This run uses the IHP SG13G2 PDK with a modified .lib file. The gates' delay, capacitance and power values were changed, so the results differ from those of the original IHP SG13G2. The other PDK files (.lef, .gds, wire RC) are unchanged.

<file path="src/rtl/arb_pkg.sv">
// Shared defaults, types and helpers for the request-FIFO wrapper around the
// 4-way round-robin arbiter.
package arb_pkg;

  localparam int N_REQ  = 4;
  localparam int DATA_W = 8;
  localparam int DEPTH  = 4;
  localparam int ID_W   = $clog2(N_REQ);

  typedef logic [DATA_W-1:0] payload_t;

  // OR-reduces the index of every set bit; exact only for one-hot inputs.
  function automatic logic [ID_W-1:0] onehot_to_idx(input logic [N_REQ-1:0] oh);
    logic [ID_W-1:0] idx;
    idx = '0;
    for (int i = 0; i < N_REQ; i++) begin
      if (oh[i]) idx = idx | ID_W'(i);
    end
    return idx;
  endfunction

endpackage

</file>
<file path="src/rtl/arb_chan_fifo.sv">
// Single-channel payload FIFO; storage is left unreset, only pointers and the
// occupancy count are cleared.
module arb_chan_fifo #(
  parameter int DW    = 8,
  parameter int DEPTH = 4
) (
  input  logic          clk,
  input  logic          rst_b,
  input  logic          push_i,
  input  logic          pop_i,
  input  logic [DW-1:0] data_i,
  output logic [DW-1:0] data_o,
  output logic          empty_o,
  output logic          full_o
);

  localparam int AW = $clog2(DEPTH);

  logic [DW-1:0] mem_q [DEPTH];
  logic [AW-1:0] wrPtr_q, rdPtr_q;
  logic [AW:0]   count_q, count_d;
  logic          pushOk, popOk;

  assign empty_o = (count_q == '0);
  assign full_o  = (count_q == (AW+1)'(DEPTH));
  assign pushOk  = push_i && !full_o;
  assign popOk   = pop_i && !empty_o;
  assign data_o  = mem_q[rdPtr_q];

  always_comb begin
    count_d = count_q;
    case ({pushOk, popOk})
      2'b10:   count_d = count_q + (AW+1)'(1);
      2'b01:   count_d = count_q - (AW+1)'(1);
      default: count_d = count_q;
    endcase
  end

  // Pointers wrap for free because DEPTH is a power of two.
  always_ff @(posedge clk or negedge rst_b) begin
    if (!rst_b) begin
      wrPtr_q <= '0;
      rdPtr_q <= '0;
      count_q <= '0;
    end else begin
      if (pushOk) wrPtr_q <= wrPtr_q + AW'(1);
      if (popOk)  rdPtr_q <= rdPtr_q + AW'(1);
      count_q <= count_d;
    end
  end

  always_ff @(posedge clk) begin
    if (pushOk) mem_q[wrPtr_q] <= data_i;
  end

endmodule

</file>
<file path="src/rtl/arb_req_fifo.sv">
// Per-requester input queues feeding the round-robin arbiter, with the grant
// check, registered valid/ready output stage and sticky protocol-error flag.
module arb_req_fifo #(
  parameter int N_REQ  = arb_pkg::N_REQ,
  parameter int DATA_W = arb_pkg::DATA_W,
  parameter int DEPTH  = arb_pkg::DEPTH
) (
  input  logic                             clk,
  input  logic                             rst_b,
  input  logic [N_REQ-1:0]                 in_valid,
  input  logic [N_REQ-1:0][DATA_W-1:0]     in_data,
  output logic [N_REQ-1:0]                 in_ready,
  output logic [N_REQ-1:0]                 request,
  input  logic [N_REQ-1:0]                 grant,
  output logic                             out_valid,
  output logic [DATA_W-1:0]                out_data,
  output logic [$clog2(N_REQ)-1:0]         out_id,
  input  logic                             out_ready,
  output logic                             err
);

  localparam int ID_W = $clog2(N_REQ);

  logic [N_REQ-1:0][DATA_W-1:0] headData;
  logic [N_REQ-1:0]             empty, full, pushVec, popVec;
  logic                         multiHot, oneHot, grantBad, slotFree;
  logic [ID_W-1:0]              grantIdx;

  logic              outValid_q, outValid_d;
  logic [DATA_W-1:0] outData_q, outData_d;
  logic [ID_W-1:0]   outId_q, outId_d;
  logic              err_q, err_d;

  for (genvar i = 0; i < N_REQ; i++) begin : g_chan
    arb_chan_fifo #(.DW(DATA_W), .DEPTH(DEPTH)) u_fifo (
      .clk     (clk),
      .rst_b   (rst_b),
      .push_i  (pushVec[i]),
      .pop_i   (popVec[i]),
      .data_i  (in_data[i]),
      .data_o  (headData[i]),
      .empty_o (empty[i]),
      .full_o  (full[i])
    );
  end

  assign in_ready = ~full;
  assign request  = ~empty;
  assign pushVec  = in_valid & in_ready;

  // A grant only pops when it is one-hot, aimed at a non-empty queue, and the
  // output slot is free; anything else is either held off or flagged.
  assign multiHot = |(grant & (grant - N_REQ'(1)));
  assign oneHot   = (grant != '0) && !multiHot;
  assign grantBad = |(grant & ~request);
  assign slotFree = !outValid_q || out_ready;
  assign popVec   = grant & request & {N_REQ{oneHot && slotFree}};
  assign grantIdx = arb_pkg::onehot_to_idx(grant);

  always_comb begin
    outValid_d = outValid_q;
    outData_d  = outData_q;
    outId_d    = outId_q;
    err_d      = err_q | multiHot | grantBad;
    if (|popVec) begin
      outValid_d = 1'b1;
      outData_d  = headData[grantIdx];
      outId_d    = grantIdx;
    end else if (out_ready) begin
      outValid_d = 1'b0;
    end
  end

  always_ff @(posedge clk or negedge rst_b) begin
    if (!rst_b) begin
      outValid_q <= 1'b0;
      outData_q  <= '0;
      outId_q    <= '0;
      err_q      <= 1'b0;
    end else begin
      outValid_q <= outValid_d;
      outData_q  <= outData_d;
      outId_q    <= outId_d;
      err_q      <= err_d;
    end
  end

  assign out_valid = outValid_q;
  assign out_data  = outData_q;
  assign out_id    = outId_q;
  assign err       = err_q;

endmodule

</file>
<file path="config.mk">
export PLATFORM = ihp-sg13g2
export DESIGN_NAME = arb_req_fifo
export DESIGN_NICKNAME = d
export VERILOG_FILES = /design/src/rtl/arb_pkg.sv /design/src/rtl/arb_chan_fifo.sv /design/src/rtl/arb_req_fifo.sv
export SDC_FILE = /design/constraint.sdc
export NUM_CORES = 1
export LEC_CHECK = 0
export ABC_AREA = 1
export BUFFER_PORTS_ARGS = -buffer_cell sg13g2_buf_2
export CAP_MARGIN = 20
export CORE_ASPECT_RATIO = 0.9
export CORE_MARGIN = 17
export CORE_UTILIZATION = 40
export CTS_BUF_LIST = sg13g2_buf_2
export CTS_CLUSTER_SIZE = 4
export DETAILED_ROUTE_END_ITERATION = 7
export LIB_FILES = /design/modified/sg13g2_stdcell_typ_1p20V_25C.lib
export MAX_ROUTING_LAYER = Metal4
export PLACE_DENSITY = 0.66
export SYNTH_ARGS = -nofsm -noshare
export SYNTH_HDL_FRONTEND = slang
export SYNTH_SLANG_ARGS = --single-unit
</file>
<file path="constraint.sdc">
create_clock -name clk -period 4.1 [get_ports clk]
set_input_delay 0.41 -clock clk [delete_from_list [all_inputs] [get_ports clk]]
set_output_delay 0.41 -clock clk [all_outputs]
set_load 0.02 [all_outputs]
</file>
<file path="ihp-sg13g2_excerpts/config.mk">
# Some lines of ihp-sg13g2/config.mk
# A value set with ?= is a default, which the design's own settings replace.
export DONT_USE_CELLS += \
sg13g2_lgcp_1 \
sg13g2_sighold \
sg13g2_slgcp_1 \
sg13g2_dfrbp_2
export CORE_MARGIN ?= 17.5
export PLACE_DENSITY ?= 0.65
export MIN_ROUTING_LAYER    ?= Metal2
export MAX_ROUTING_LAYER    ?= Metal5
</file>
<file path="ihp-sg13g2_excerpts/tech.lef">
# Some lines of ihp-sg13g2/lef/sg13g2_tech.lef
LAYER Metal2
  TYPE ROUTING ;
  DIRECTION VERTICAL ;
  PITCH 0.48 ;
  WIDTH 0.20 ;
END Metal2
LAYER Metal3
  TYPE ROUTING ;
  DIRECTION HORIZONTAL ;
  PITCH 0.42 ;
  WIDTH 0.20 ;
END Metal3
LAYER Metal4
  TYPE ROUTING ;
  DIRECTION VERTICAL ;
  PITCH 0.48 ;
  WIDTH 0.20 ;
END Metal4
LAYER Metal5
  TYPE ROUTING ;
  DIRECTION HORIZONTAL ;
  PITCH 0.42 ;
  WIDTH 0.20 ;
END Metal5
# Some lines of ihp-sg13g2/lef/sg13g2_stdcell.lef
SITE CoreSite
  CLASS CORE ;
  SIZE 0.48 BY 3.78 ;
END CoreSite
</file>
<file path="ihp-sg13g2_excerpts/setRC.tcl">
# Some lines of ihp-sg13g2/setRC.tcl
# kohm/um and pF/um, for estimates until the routed wires are extracted.
set_layer_rc -layer Metal2 -resistance 2.53519E-03 -capacitance 1.69121E-04
set_layer_rc -layer Metal3 -resistance 1.54329E-03 -capacitance 1.82832E-04
set_layer_rc -layer Metal4 -resistance 6.31424E-04 -capacitance 1.66454E-04
set_layer_rc -layer Metal5 -resistance 6.84051E-04 -capacitance 8.57431E-05
set_wire_rc -signal -resistance 2.07259E-03 -capacitance 1.73072E-04
set_wire_rc -clock -resistance 2.48603E-03 -capacitance 1.44812E-04
</file>
<file path="ihp-sg13g2_excerpts/modified/cells.lib">
/* modified .lib (not the original values) */
/* Excerpt of the modified library that the flow read. It holds, for a selection of cell families,
   the type with the most instances after synthesis of the first run. Some cells of the worst setup
   path after layout of the first run are included. Some of that path's arcs have their delay table,
   with only the index points near the path's slews and loads. Of an arc's conditions, only those
   that set its delay on the path are kept. Further tables are examples, with their first few index
   points only. Everything else is left out. */
/* /design/modified/sg13g2_stdcell_typ_1p20V_25C.lib (modified) */
library (sg13g2_stdcell_typ_1p20V_25C) {
  delay_model : table_lookup;
  capacitive_load_unit (1,pf);
  leakage_power_unit : "1pW";
  time_unit : "1ns";
  voltage_unit : "1V";
  nom_voltage : 1.2;
  power_lut_template (POWER_7x7ds1) {
    variable_1 : input_transition_time;
    variable_2 : total_output_net_capacitance;
  }
  lu_table_template (TIMING_DELAY_7x7ds1) {
    variable_1 : input_net_transition;
    variable_2 : total_output_net_capacitance;
  }
  power_lut_template (passive_POWER_7x1ds1) {
    variable_1 : input_transition_time;
  }
  cell (sg13g2_a21oi_1) {
    area : 9.072;
    cell_leakage_power : 104.174;
    pin (Y) {
      direction : "output";
      function : "!((A1*A2)+B1)";
      timing () {
        related_pin : "B1";
        timing_sense : negative_unate;
        timing_type : combinational;
        when : "(A1 * !A2)";
        cell_rise (TIMING_DELAY_7x7ds1) {
          index_1 ("0.0186, 0.0966");
          index_2 ("0.001, 0.0234");
          values ( \
            "0.0610675, 0.245477", \
            "0.0986344, 0.294104" \
          );
        }
      }
      internal_power () {
        related_pin : "B1";
        rise_power (POWER_7x7ds1) {
          index_1 ("0.0186, 0.0966, 0.174");
          index_2 ("0.001, 0.0234");
          values ( \
            "0.00317488, 0.00380834", \
            "0.00309073, 0.00345601", \
            "0.00330875, 0.00334764" \
          );
        }
      }
    }
    pin (A1) {
      direction : "input";
      capacitance : 0.00289336;
    }
    pin (A2) {
      direction : "input";
      capacitance : 0.00292751;
    }
    pin (B1) {
      direction : "input";
      capacitance : 0.00276316;
    }
  }
  cell (sg13g2_and2_1) {
    area : 9.072;
    cell_leakage_power : 107.336;
    pin (X) {
      direction : "output";
      function : "(A*B)";
      timing () {
        related_pin : "A";
        timing_sense : positive_unate;
        timing_type : combinational;
        cell_rise (TIMING_DELAY_7x7ds1) {
          index_1 ("0.0186, 0.0966, 0.174");
          index_2 ("0.001, 0.0234, 0.039");
          values ( \
            "0.0895016, 0.182361, 0.24136", \
            "0.132958, 0.227131, 0.286027", \
            "0.161475, 0.256763, 0.315965" \
          );
        }
      }
    }
    pin (A) {
      direction : "input";
      capacitance : 0.00205947;
    }
    pin (B) {
      direction : "input";
      capacitance : 0.00205426;
    }
  }
  cell (sg13g2_buf_1) {
    area : 7.2576;
    cell_leakage_power : 78.3251;
    pin (X) {
      direction : "output";
      function : "A";
      timing () {
        related_pin : "A";
        timing_sense : positive_unate;
        timing_type : combinational;
        cell_fall (TIMING_DELAY_7x7ds1) {
          index_1 ("0.174, 0.3294, 0.6408");
          index_2 ("0.039, 0.0648");
          values ( \
            "0.359325, 0.463568", \
            "0.415489, 0.519848", \
            "0.492809, 0.59692" \
          );
        }
      }
    }
    pin (A) {
      direction : "input";
      capacitance : 0.00210495;
    }
  }
  cell (sg13g2_dfrbpq_1) {
    area : 48.9888;
    cell_leakage_power : 444.149;
    pin (Q) {
      direction : "output";
      function : "IQ";
      timing () {
        related_pin : "CLK";
        timing_sense : non_unate;
        timing_type : rising_edge;
        cell_rise (TIMING_DELAY_7x7ds1) {
          index_1 ("0.0186, 0.0966, 0.174");
          index_2 ("0.001, 0.0234, 0.039");
          values ( \
            "0.286051, 0.405447, 0.484716", \
            "0.354806, 0.475255, 0.554735", \
            "0.40178, 0.522008, 0.601468" \
          );
        }
      }
    }
    pin (CLK) {
      direction : "input";
      capacitance : 0.00271429;
      internal_power () {
        rise_power (passive_POWER_7x1ds1) {
          index_1 ("0.0186, 0.0966");
          values ( \
            "0.0187796, 0.0181228" \
          );
        }
      }
    }
    pin (D) {
      direction : "input";
      capacitance : 0.00139123;
    }
    pin (RESET_B) {
      direction : "input";
      capacitance : 0.00498493;
    }
    ff (IQ,IQN) {
      clear : "RESET_B'";
      clocked_on : "CLK";
      next_state : "D";
    }
  }
  cell (sg13g2_inv_1) {
    area : 5.4432;
    cell_leakage_power : 69.3035;
    pin (Y) {
      direction : "output";
      function : "!(A)";
      timing () {
        related_pin : "A";
        timing_sense : negative_unate;
        timing_type : combinational;
        cell_rise (TIMING_DELAY_7x7ds1) {
          index_1 ("0.0186, 0.0966");
          index_2 ("0.001, 0.0234");
          values ( \
            "0.0248833, 0.102725", \
            "0.0481984, 0.154129" \
          );
        }
      }
    }
    pin (A) {
      direction : "input";
      capacitance : 0.00332624;
    }
  }
  cell (sg13g2_mux2_1) {
    area : 18.144;
    cell_leakage_power : 376.899;
    pin (X) {
      direction : "output";
      function : "(!S*A0)+(S*A1)";
      timing () {
        related_pin : "A0";
        timing_sense : positive_unate;
        timing_type : combinational;
        cell_rise (TIMING_DELAY_7x7ds1) {
          index_1 ("0.0186, 0.0966");
          index_2 ("0.001, 0.0234, 0.039");
          values ( \
            "0.119754, 0.2268, 0.294086", \
            "0.173586, 0.281136, 0.348568" \
          );
        }
      }
    }
    pin (A0) {
      direction : "input";
      capacitance : 0.00266933;
    }
    pin (A1) {
      direction : "input";
      capacitance : 0.00276923;
    }
    pin (S) {
      direction : "input";
      capacitance : 0.0048483;
    }
  }
  cell (sg13g2_nand2_1) {
    area : 7.2576;
    cell_leakage_power : 77.9958;
    pin (Y) {
      direction : "output";
      function : "!(A*B)";
      timing () {
        related_pin : "A";
        timing_sense : negative_unate;
        timing_type : combinational;
        cell_fall (TIMING_DELAY_7x7ds1) {
          index_1 ("0.0966, 0.174, 0.3294");
          index_2 ("0.0234, 0.039");
          values ( \
            "0.291454, 0.405112", \
            "0.354108, 0.475534", \
            "0.452593, 0.595042" \
          );
        }
      }
    }
    pin (A) {
      direction : "input";
      capacitance : 0.00230874;
    }
    pin (B) {
      direction : "input";
      capacitance : 0.0023825;
    }
  }
  cell (sg13g2_nor2_1) {
    area : 7.2576;
    cell_leakage_power : 89.5574;
    pin (Y) {
      direction : "output";
      function : "!(A+B)";
      timing () {
        related_pin : "B";
        timing_sense : negative_unate;
        timing_type : combinational;
        cell_fall (TIMING_DELAY_7x7ds1) {
          index_1 ("0.0186, 0.0966, 0.174, 0.3294");
          index_2 ("0.001, 0.0234, 0.039");
          values ( \
            "0.0258877, 0.0870139, 0.127689", \
            "0.0509719, 0.141342, 0.185485", \
            "0.0643614, 0.181905, 0.233862", \
            "0.0812657, 0.24256, 0.309521" \
          );
        }
      }
    }
    pin (A) {
      direction : "input";
      capacitance : 0.00361841;
    }
    pin (B) {
      direction : "input";
      capacitance : 0.00347368;
    }
  }
  cell (sg13g2_nor3_2) {
    area : 16.3296;
    pin (Y) {
      direction : "output";
      function : "!(A+B+C)";
      timing () {
        related_pin : "C";
        timing_sense : negative_unate;
        timing_type : combinational;
        cell_rise (TIMING_DELAY_7x7ds1) {
          index_1 ("0.174, 0.3294");
          index_2 ("0.001, 0.0468");
          values ( \
            "0.0988735, 0.369869", \
            "0.121998, 0.439913" \
          );
        }
      }
    }
    pin (A) {
      direction : "input";
      capacitance : 0.00685403;
    }
    pin (B) {
      direction : "input";
      capacitance : 0.00684464;
    }
    pin (C) {
      direction : "input";
      capacitance : 0.0066305;
    }
  }
  cell (sg13g2_o21ai_1) {
    area : 9.072;
    cell_leakage_power : 151.968;
    pin (Y) {
      direction : "output";
      function : "!((A1+A2)*B1)";
      timing () {
        related_pin : "A1";
        timing_sense : negative_unate;
        timing_type : combinational;
        cell_rise (TIMING_DELAY_7x7ds1) {
          index_1 ("0.0186, 0.0966, 0.174");
          index_2 ("0.001, 0.0234, 0.039");
          values ( \
            "0.0661731, 0.221391, 0.327674", \
            "0.0943948, 0.253472, 0.360035", \
            "0.112745, 0.280927, 0.387881" \
          );
        }
      }
      internal_power () {
        related_pin : "B1";
        rise_power (POWER_7x7ds1) {
          index_1 ("0.0186, 0.0966, 0.174");
          index_2 ("0.001, 0.0234");
          values ( \
            "0.00215767, 0.00281199", \
            "0.00196227, 0.00251127", \
            "0.00215119, 0.00232698" \
          );
        }
      }
    }
    pin (A1) {
      direction : "input";
      capacitance : 0.0028321;
    }
    pin (A2) {
      direction : "input";
      capacitance : 0.0028061;
    }
    pin (B1) {
      direction : "input";
      capacitance : 0.00269609;
    }
  }
  cell (sg13g2_tiehi) {
    area : 7.2576;
    cell_leakage_power : 77.8086;
    pin (L_HI) {
      direction : "output";
      function : "1";
    }
  }
  cell (sg13g2_xnor2_1) {
    area : 14.5152;
    cell_leakage_power : 296.046;
    pin (Y) {
      direction : "output";
      function : "!(A^B)";
      timing () {
        related_pin : "A";
        timing_sense : non_unate;
        timing_type : combinational;
        cell_rise (TIMING_DELAY_7x7ds1) {
          index_1 ("0.0186, 0.0966, 0.174");
          index_2 ("0.001, 0.0234, 0.039");
          values ( \
            "0.0522203, 0.178958, 0.265293", \
            "0.0786603, 0.20984, 0.296524", \
            "0.0950853, 0.236512, 0.323945" \
          );
        }
      }
    }
    pin (A) {
      direction : "input";
      capacitance : 0.00545314;
    }
    pin (B) {
      direction : "input";
      capacitance : 0.00493566;
    }
  }
}
</file>
# results with the modified .lib
The excerpt's cells in the synthesized netlist of the first run

Cells by type:

| cell type        | number | area of all instances (um2) |
|---|---|---|
| dfrbpq_1         | 168    | 8230.1 |
| nor2_1           | 153    | 1110.4 |
| a21oi_1          | 149    | 1351.7 |
| o21ai_1          | 125    | 1134.0 |
| inv_1            | 111    | 604.2 |
| nand2_1          | 65     | 471.7 |
| buf_1            | 25     | 181.4 |
| xnor2_1          | 20     | 290.3 |
| nor3_2           | 18     | 293.9 |
| mux2_1           | 3      | 54.4 |
| and2_1           | 3      | 27.2 |
| tiehi            | 1      | 7.3 |
| other types (16) | 104    | 1090.2 |
| total            | 945    | 14847.0 |

Worst setup path after layout of the first run, arc by arc

Extracted parasitics: loads include the wires, and delays are computed at the effective capacitance, not at the whole load.

Path type: register to register
Clock arrival at the launching flip-flop: 0.8911 ns

Arc by arc:

| cell type | arc    | transitions | input wire delay (ns) | input transition (ns) | fanout | output load (pF) | cell delay (ns) |
|---|---|---|---|---|---|---|---|
| dfrbpq_1  | CLK->Q | rise->rise  | 0.0000                | 0.1254                | 3      | 0.0158           | 0.4517 |
| nor2_1    | B->Y   | rise->fall  | 0.0002                | 0.1324                | 2      | 0.0081           | 0.0898 |
| nand2_1   | A->Y   | fall->rise  | 0.0000                | 0.0627                | 2      | 0.0177           | 0.1606 |
| nand2_1   | A->Y   | rise->fall  | 0.0005                | 0.1687                | 4      | 0.0243           | 0.3566 |
| buf_1     | A->X   | fall->fall  | 0.0005                | 0.2879                | 6      | 0.0402           | 0.4053 |
| nor3_2    | C->Y   | fall->rise  | 0.0003                | 0.2375                | 5      | 0.0259           | 0.2655 |
| buf_1     | A->X   | rise->rise  | 0.0003                | 0.2530                | 5      | 0.0191           | 0.3148 |
| buf_1     | A->X   | rise->rise  | 0.0001                | 0.1602                | 8      | 0.0398           | 0.3848 |
| nor2_1    | B->Y   | rise->fall  | 0.0008                | 0.3038                | 1      | 0.0038           | 0.0979 |
| a21oi_1   | B1->Y  | fall->rise  | 0.0000                | 0.0750                | 1      | 0.0028           | 0.1039 |

Arrival time: 3.5250 ns
Required time: 4.7275 ns
Path slack: 1.2024 ns

# results with the modified .lib
==> results.sh, run 1 <==
export IMPL_status="complete, but fails checks"
export IMPL_violations="fanout limit"
export IMPL_post_route_min_period_ps=2898
export IMPL_start_kind="flop"
export IMPL_setup_ws_ps=1202
export IMPL_cts_htree_levels=5
export IMPL_root_buffer="buf_2"
export IMPL_drc_errors=0
export IMPL_ir_worst_vdd_mv=6.524
export IMPL_crit_path_start="g_chan[1].u_fifo.count_q[1]"
export IMPL_end_kind="flop"
export IMPL_hold_violations=0
export IMPL_syn_area_per_cell_um2=15.71
export IMPL_cts_buffers=49
export IMPL_post_drt_wl_per_cell_um=21.96
export IMPL_dp_slack_ps=1269
export IMPL_p_leak_nw=1556
export IMPL_hpwlAfterDp_mm=21.11
export IMPL_routed_wl_mm=27.45
export IMPL_n_fill_cell=2143
export IMPL_power_mw=8.267
export IMPL_slew_headroom_pct=79.12
export IMPL_synth_seq_area_share_pct=55.43
export IMPL_multi_input_area_um2=5534
export IMPL_io_pins=63
export IMPL_firstDrtPassIters=4
export IMPL_vias=6732
export IMPL_seqCellArea_um2=8230
export IMPL_rsz0062_at_grt="no"
export IMPL_clk_latency_ps=890
export IMPL_ys_ff_latch=168
export IMPL_dr_wl_metal4_um=678
export IMPL_wl_metal2_mm=14.48
export IMPL_p_int_mw=6.587
export IMPL_grt_max_degree=17
export IMPL_final_area_um2=17520
export IMPL_n_tap_cell=0
export IMPL_crit_type="reg -> reg"
export IMPL_swShare_pct=20.29
export IMPL_min_period_over_period_pct=70.67
export IMPL_grt_overflow_total=0
export IMPL_p_seq_share_pct=70.4
export IMPL_core_area_um2=35990
export IMPL_synthCells=945
export IMPL_min_delay_start="in_valid[0]"
export IMPL_min_path_type="in -> reg"
export IMPL_synth_top_area_share_pct=55.43
export IMPL_synthFlopType="dfrbpq_1"
export IMPL_first_iter_violations=315
export IMPL_drive_above_1_share_pct=11.92
export IMPL_worst_hold_slack_ps=110.4
export IMPL_power_density_nw_per_um2=471.8
export IMPL_cts_resized=0
export IMPL_place_area_um2=16340
export IMPL_ys_types=28
export IMPL_portBuffers=62
export IMPL_syn_cell_area_um2=14850
export IMPL_fp_dieW_um=237.1
export IMPL_tightest_slew_ps=523.6
export IMPL_synthTopCellsByArea="dfrbpq_1, a21oi_1, o21ai_1"
export IMPL_grt_pass1_wl_mm=43.23
export IMPL_power_switching_mw=1.678
export IMPL_design_die_area_um2=51390
export IMPL_combPwrFrac_pct=21.3
export IMPL_vias_per_cell=5.386
export IMPL_fmax_ghz=0.3451
export IMPL_crit_required_ps=4730
export IMPL_ant_nets=0
export IMPL_fin_setup_tns_ps=0
export IMPL_start_util_pct=41.26
export IMPL_synth_area_leader_cell="dfrbpq_1"
export IMPL_grt_usage_pct=9.687
export IMPL_die_h_um=216.8
export IMPL_first_global_vias=6899
export IMPL_fin_nets=1287
export IMPL_finalSetupViolations=0
export IMPL_drv_fanout=1
export IMPL_cts_sinks=168
export IMPL_crit_fanout=8
export IMPL_rows=47
export IMPL_fin_worst_skew_ps=38.85
export IMPL_maxCapViolations=0
export IMPL_yosysWarnings=1
export IMPL_area_delta_synth_final_pct=18.01
export IMPL_gp_congestion=0.5782
export IMPL_grt_antenna_before_repair=0
export IMPL_diodes=0
export IMPL_clkTransAtPathRegs_ps=130
export IMPL_clk_path_buf_depth=3
export IMPL_worstReg2RegStart="g_chan[1].u_fifo.count_q[1]"
export IMPL_arrival_ps=3530
export IMPL_maxSlewViolCount=0
export IMPL_cts_tree="built"
export IMPL_wl_metal3_mm=12.29
export IMPL_pwr_share_clk_pct=8.3
final timing paths:
path / depth (start not counted) / slack (ps) / endpoint
worst min-delay path: 3 / 110 / g_chan[0].u_fifo.wrPtr_q[0]
max in group asynchronous: 4 / 2330 / g_chan[0].u_fifo.wrPtr_q[1]
min in group asynchronous: 2 / 730 / g_chan[2].u_fifo.count_q[1]
worst max-delay path: 9 / 1200 / g_chan[1].u_fifo.mem_q[2][0]
worst max register to register: 9 / 1200 / g_chan[1].u_fifo.mem_q[2][0]
worst min register to register: 2 / 520 / out_data[7]
placed cells by master (no fill, tap or decap), types with 2 or more instances in the layout:
cell type / count
nand2_1: 65
inv_2: 3
xnor2_1: 20
o21ai_1: 125
tiehi: 128
dlygate4sd3_1: 41
nor2_1: 153
nor3_1: 14
nor2_2: 7
nor4_1: 3
buf_1: 61
buf_2: 119
nand3_1: 2
nand2b_1: 13
nor2b_1: 29
mux2_1: 3
nor3_2: 18
a22oi_1: 7
inv_1: 111
a21oi_1: 149
and2_1: 3
dfrbpq_1: 168
nand3b_1: 4
routing by layer:
metal	global-route usage, %	share of wire (%)	up-vias
Metal3	11.76	45	98
Metal1	-	-	3673
Metal2	16.84	53	2961
Metal5	-	0	-
Metal4	0	2.5	0
flip-flops by register name, summed over array words and instances, names as in the netlist:
register               flops
g_chan.u_fifo.rdPtr_q      8
out_valid                  1
err                        1
out_id                     2
g_chan.u_fifo.count_q     12
g_chan.u_fifo.wrPtr_q      8
g_chan.u_fifo.mem_q      128
out_data                   8
power by group through the flow:
stage | combinational (mW) | clock [mW] | sequential [mW]
after floorplan | 1.32 | 0 | 5.85
after global placement | 1.70 | 0 | 5.93
after detailed placement | 1.74 | 0 | 5.94
after CTS | 1.78 | 0.695 | 5.83
after global routing | 2.00 | 0.767 | 5.88
final | 1.76 | 0.685 | 5.82
cell usage after synthesis (13+ instances only):
cell / number
a21oi_1: 149
buf_1: 25
buf_2: 13
dfrbpq_1: 168
inv_1: 111
nand2_1: 65
nand2b_1: 13
nor2_1: 153
nor2b_1: 29
nor3_1: 14
nor3_2: 18
o21ai_1: 125
xnor2_1: 20
kinds of logic (layout without fill, tap and decap cells):
family / Yosys count / count (layout) / share of synthesized area, %
AO/OA/AOI/OAI: 282 / 282 / 17.34
XOR/XNOR: 21 / 21 / 2.053
buffers and inverters: 158 / 336 / 7.247
flip-flops: 168 / 168 / 55.43
multiplexers: 3 / 3 / 0.3666
other: 1 / 128 / 0.04888
AND/OR/NAND/NOR: 312 / 312 / 17.51
cell type report:
class                   count  share of cell area (%)
inverters                 115                   3.635
tie cells                 128                   5.302
clock buffers              57                   2.951
flip-flops and latches    168                   46.97
multi-input cells         618                   31.58
repair buffers            164                   9.558
timing repair:
item                      CTS  global route
hold buffers               39             2
setup buffers               0             0
hold endpoints to repair  135             6
worst max-delay path, cell delays in order, from the launching register on:
cell      delay [ps]
dfrbpq_1         450
nor2_1            90
nand2_1          160
nand2_1          360
buf_1            410
nor3_2           270
buf_1            310
buf_1            380
nor2_1           100
a21oi_1          100
through the flow:
stage | instances | utilization, %
final | 1250 | 48.69
after global routing | 1250 | 48.69
after CTS | 1248 | 48.60
after detailed placement | 1152 | 45.39
after global placement | 1152 | 45.39
after floorplan | 1072 | -
(Power assumes the default switching activity.)
==> inputs of run 2 (changes only) <==
ABC_AREA = 0   (was 1)
PLACE_DENSITY = 0.69   (was 0.66)
clock period = 2.5 ns   (was 4.1 ns; I/O delays follow)
# results with the modified .lib
==> results.sh, run 2 <==
export IMPL_slew_headroom_pct=63.12
export IMPL_crit_fanout=8
export IMPL_diodes=0
export IMPL_crit_type="reg -> reg"
export IMPL_hpwlAfterDp_mm=17.81
export IMPL_drive_above_1_share_pct=16.74
export IMPL_arrival_ps=3050
export IMPL_rows=47
export IMPL_root_buffer="buf_2"
export IMPL_start_util_pct=40.87
export IMPL_maxCapViolations=0
export IMPL_ant_nets=0
export IMPL_synth_most_common_cell="dfrbpq_1"
export IMPL_routed_wl_mm=24.12
export IMPL_drv_fanout=1
export IMPL_p_leak_nw=1631
export IMPL_synthCells=586
export IMPL_hold_violations=0
export IMPL_grt_usage_pct=8.911
export IMPL_gp_congestion=0.5936
export IMPL_final_cell_mix="dfrbpq_1, mux2_1, tiehi"
export IMPL_grt_max_degree=17
export IMPL_first_global_vias=5516
export IMPL_vias=4922
export IMPL_post_drt_wl_per_cell_um=27.86
export IMPL_fmax_ghz=0.4218
export IMPL_status="complete, but fails checks"
export IMPL_reg2reg_depth=5
export IMPL_syn_area_per_cell_um2=24.86
export IMPL_ys_ff_latch=168
export IMPL_fin_setup_tns_ps=0
export IMPL_top_regs="g_chan.u_fifo.mem_q: 128 flops, g_chan.u_fifo.count_q: 12 flops"
export IMPL_min_path_type="in -> reg"
export IMPL_largest_reg_flops=128
export IMPL_post_route_min_period_ps=2371
export IMPL_synthFlopType="dfrbpq_1"
export IMPL_maxSlewViolCount=0
export IMPL_worst_hold_slack_ps=425.4
export IMPL_min_to="g_chan[3].u_fifo.mem_q[2][2]"
export IMPL_end_kind="flop"
export IMPL_min_delay_start="in_data[26]"
export IMPL_cts_buffers=49
export IMPL_synth_top_area_share_pct=56.50
export IMPL_cts_htree_levels=5
export IMPL_design_die_area_um2=50570
export IMPL_first_iter_violations=182
export IMPL_min_period_over_period_pct=94.82
export IMPL_cts_tree="built"
export IMPL_syn_cell_area_um2=14570
export IMPL_grt_pass1_wl_mm=37.39
export IMPL_top_register="g_chan.u_fifo.mem_q"
export IMPL_core_area_um2=35650
export IMPL_hold_depth=3
export IMPL_clk_latency_ps=890
export IMPL_ir_worst_vdd_mv=22.50
export IMPL_vias_per_cell=5.684
export IMPL_clkTransAtPathRegs_ps=120
export IMPL_finalSetupViolations=0
export IMPL_cts_sinks=168
export IMPL_layout_commonest_cell="dfrbpq_1"
export IMPL_dp_slack_ps=106.5
export IMPL_r2r_slack_ps=130
export IMPL_setup_ws_ps=129.5
export IMPL_synth_area_leader_cell="dfrbpq_1"
export IMPL_fin_nets=903
export IMPL_drc_errors=0
export IMPL_grt_overflow_total=0
export IMPL_io_pins=63
export IMPL_fp_dieW_um=235.2
export IMPL_die_h_um=215.0
export IMPL_grt_antenna_before_repair=0
export IMPL_postCtsSetupRepairBufs=0
export IMPL_violations="fanout limit"
export IMPL_start_kind="flop"
export IMPL_synthTopCellsByArea="dfrbpq_1, mux2_1, mux4_1"
export IMPL_synth_seq_area_share_pct=56.50
export IMPL_crit_required_ps=3180
export IMPL_portBuffers=62
export IMPL_yosysWarnings=1
export IMPL_ys_types=33
export IMPL_worstReg2RegStart="g_chan[1].u_fifo.rdPtr_q[1]"
export IMPL_n_tap_cell=0
export IMPL_fin_worst_skew_ps=43.85
export IMPL_area_delta_synth_final_pct=17.31
export IMPL_firstDrtPassIters=4
export IMPL_power_density_nw_per_um2=818.4
export IMPL_tightest_slew_ps=924.7
export IMPL_rr_endpoint="out_data[7]"
export IMPL_synthTopCellsByCount="dfrbpq_1, mux2_1, mux4_1"
export IMPL_clk_path_buf_depth=3
run 2: cell count changes after synthesis, sizes merged, moves of 9 or more:
cell and change:
o21ai -109, mux4 +32, a221oi +9, a21oi -138, inv -98, nor2 -131
nor3 -23, nor2b -26, nand2 -41, mux2 +142
run 2: layout make-up:
type | count | area [um^2]
multi-input combinational | 357 | 5735
sequential | 168 | 8241
clock buffer | 57 | 517.1
timing repair buffer | 139 | 1575
fill | 1990 | 18560
tie | 128 | 929.0
inverter | 17 | 92.53
run 2: logic make-up (layout without fill, tap and decap cells):
family          Yosys count  in the layout  synth area share [%]
xor+xnor                 27             27                 2.690
simple gates            112            112                 7.087
compound gates           41             41                 3.113
buf+inv                  60            213                 4.135
other cells               1            128               0.04982
mux                     177            177                 26.43
flops                   168            168                 56.50
run 2: timing repair:
action                                  in CTS  in global routing
endpoints found under the setup margin       0                  5
endpoints found under the hold margin      155                  0
resized for setup                            0                  9
hold buffers                                44                  0
run 2: power by group:
group,total (mW),switching (mW),internal (mW)
logic,3.04,0.995,2.04
clock network,1.12,0.617,0.504
registers,9.82,0.634,9.19
total,14.0,2.25,11.7
run 2: worst max path at each step:
stage | startpoint | to | slack [ps] | cells past startpoint
after floorplan | g_chan[3].u_fifo.count_q[0] | out_data[0] | 600 | 7
after global placement | g_chan[1].u_fifo.rdPtr_q[1] | out_data[7] | 170 | 5
after detailed placement | g_chan[1].u_fifo.rdPtr_q[1] | out_data[7] | 110 | 5
after CTS | g_chan[0].u_fifo.count_q[0] | request[0] | 60 | 3
after global routing | g_chan[3].u_fifo.count_q[1] | g_chan[3].u_fifo.mem_q[3][2] | -4 | 4
final | g_chan[1].u_fifo.rdPtr_q[1] | out_data[7] | 130 | 5
run 2: stage by stage:
step / power [mW] / instances / cell area [um^2] / util, %
after floorplan: 12.30 / 713 / 15490 / -
after global placement: 12.99 / 766 / 15830 / 44.40
after detailed placement: 13.04 / 766 / 15830 / 44.40
after CTS: 14.05 / 867 / 17060 / 47.87
after global routing: 14.51 / 866 / 17090 / 47.94
final: 13.99 / 866 / 17090 / 47.94
run 2: critical path: stages, from the launching register on:
cell	delay, ps
dfrbpq_1	800
mux4_1	600
nand2b_1	220
o21ai_1	140
a221oi_1	200
mux2_1	230
run 2: routing by layer:
metal / routed length (um) / vias to the layer above / global-route usage [%]
Metal5: 0 / - / -
Metal4: 173 / 0 / 0
Metal3: 10940 / 30 / 10.97
Metal2: 13000 / 2218 / 15.18
Metal1: - / 2674 / -
==> inputs of run 3 (changes only) <==
CORE_UTILIZATION = 55   (was 40)
PLACE_DENSITY = 0.88   (was 0.69)
SLEW_MARGIN = 40   (was unset)
# results with the modified .lib
==> results.sh, run 3 (same netlist as run 2, synthesis figures left out) <==
export IMPL_status="complete, but fails checks"
export IMPL_violations="fanout limit"
export IMPL_design_die_area_um2=38720
export IMPL_fmax_ghz=0.4264
export IMPL_slew_headroom_pct=62.20
export IMPL_grt_max_degree=17
export IMPL_fp_dieW_um=205.6
export IMPL_first_iter_violations=326
export IMPL_min_period_over_period_pct=93.81
export IMPL_final_cell_mix="dfrbpq_1, mux2_1, tiehi"
export IMPL_vias_per_cell=6.024
export IMPL_rsz0062_at_grt="no"
export IMPL_fin_setup_tns_ps=0
export IMPL_clk_latency_ps=900
export IMPL_area_delta_synth_final_pct=17.45
export IMPL_clk_path_buf_depth=3
export IMPL_arrival_ps=3000
export IMPL_portBuffers=62
export IMPL_crit_type="reg -> reg"
export IMPL_cp_endpoint="out_data[5]"
export IMPL_grt_overflow_total=0
export IMPL_hold_violations=0
export IMPL_cts_tree="built"
export IMPL_drive_above_1_share_pct=16.78
export IMPL_reg2reg_depth=5
export IMPL_maxSlewViolCount=0
export IMPL_ant_nets=0
export IMPL_dp_cells=759
export IMPL_fin_util_pct=66.22
export IMPL_worst_hold_slack_ps=76.06
export IMPL_end_kind="flop"
export IMPL_cts_sinks=168
export IMPL_power_mw=14.10
export IMPL_ir_worst_vdd_mv=8.078
export IMPL_hpwlAfterDp_mm=18.84
export IMPL_routed_wl_mm=25.67
export IMPL_clkTransAtPathRegs_ps=130
export IMPL_tightest_slew_ps=947.8
export IMPL_post_drt_wl_per_cell_um=29.72
export IMPL_hold_depth=4
export IMPL_cts_htree_levels=5
export IMPL_gp_congestion=0.6005
export IMPL_largest_reg_flops=128
export IMPL_start_kind="flop"
export IMPL_post_route_min_period_ps=2345
export IMPL_crit_fanout=8
export IMPL_power_density_nw_per_um2=824.3
export IMPL_firstDrtPassIters=4
export IMPL_vias=5205
export IMPL_grt_pass1_wl_mm=39.92
export IMPL_worstReg2RegStart="g_chan[1].u_fifo.rdPtr_q[1]"
export IMPL_grt_antenna_before_repair=0
export IMPL_fin_worst_skew_ps=50.84
export IMPL_diodes=0
export IMPL_stdcell_count=864
export IMPL_crit_path_start="g_chan[1].u_fifo.rdPtr_q[1]"
export IMPL_top_register="g_chan.u_fifo.mem_q"
export IMPL_r2r_slack_ps=150
export IMPL_p_leak_nw=832.9
export IMPL_drc_errors=0
export IMPL_layout_commonest_cell="dfrbpq_1"
export IMPL_core_area_um2=25840
export IMPL_grt_usage_pct=12.36
export IMPL_io_pins=63
export IMPL_top_regs="g_chan.u_fifo.mem_q: 128 flops, g_chan.u_fifo.count_q: 12 flops"
export IMPL_fin_nets=901
export IMPL_maxCapViolations=0
export IMPL_rows=40
export IMPL_cts_buffers=49
export IMPL_first_global_vias=5525
export IMPL_start_util_pct=56.38
export IMPL_min_path_type="in -> reg"
export IMPL_root_buffer="buf_2"
export IMPL_die_h_um=188.4
export IMPL_crit_required_ps=3150
export IMPL_finalSetupViolations=0
export IMPL_drv_fanout=1
export IMPL_rr_endpoint="out_data[5]"
export IMPL_n_tap_cell=0
## run 3: cell types whose count changed in the layout (fill, tap and decap cells not counted)
cell	before	now
buf_2	122	121
buf_1	27	24
dfrbpq_1	162	164
dfrbpq_2	6	4
dlygate4sd3_1	44	43
buf_8	3	6
## run 3: worst min-delay path by stage
stage                           startpoint                          end
2_1_floorplan                        rst_b                          err
3_3_place_gp   g_chan[0].u_fifo.wrPtr_q[0]  g_chan[0].u_fifo.wrPtr_q[0]
3_5_place_dp                     out_id[1]                    out_id[1]
4_1_cts                           grant[2]                          err
5_1_grt                           grant[2]                          err
6_report                          grant[2]                          err
## run 3: area by class of cell
| type | instances | area [um^2] |
|---|---|---|
| Timing Repair Buffer | 137 | 1598 |
| Fill cell | 1129 | 8727 |
| Clock buffer | 57 | 517.1 |
| Sequential cell | 168 | 8237 |
| Multi-Input combinational cell | 357 | 5735 |
| Inverter | 17 | 92.53 |
| Tie cell | 128 | 929.0 |
## run 3: critical path, stage by stage (launching register included)
cell and delay [ps]:
dfrbpq_1 840, mux4_1 540, nand2b_1 180, o21ai_1 80, a221oi_1 240, mux2_1 240
## run 3: routing by layer
metal / track usage [%] / vias up / routed length, um
Metal5: - / - / 0
Metal4: 0 / 0 / 637
Metal3: 13.57 / 101 / 10850
Metal2: 23.20 / 2428 / 14190
Metal1: - / 2676 / -
## run 3: per-stage QoR
step	cell area, um^2	worst slack, ps
global route	17110	15.82
global placement	15770	248.8
finish	17110	154.8
floorplan	15490	602.6
detailed placement	15770	149.0
CTS	16990	50.29
## run 3: timing repair
| item | CTS | global route |
|---|---|---|
| endpoints found under the setup margin | 0 | 36 |
| resized for setup | 0 | 5 |
| endpoints found under the hold margin | 156 | 0 |
| setup buffers | 0 | 5 |
| hold buffers | 43 | 0 |
## run 3: where the power goes
part / internal (mW) / total (mW) / switching (mW)
clock: 0.503 / 1.12 / 0.620
sequential: 9.19 / 9.88 / 0.688
combinational: 2.06 / 3.10 / 1.04
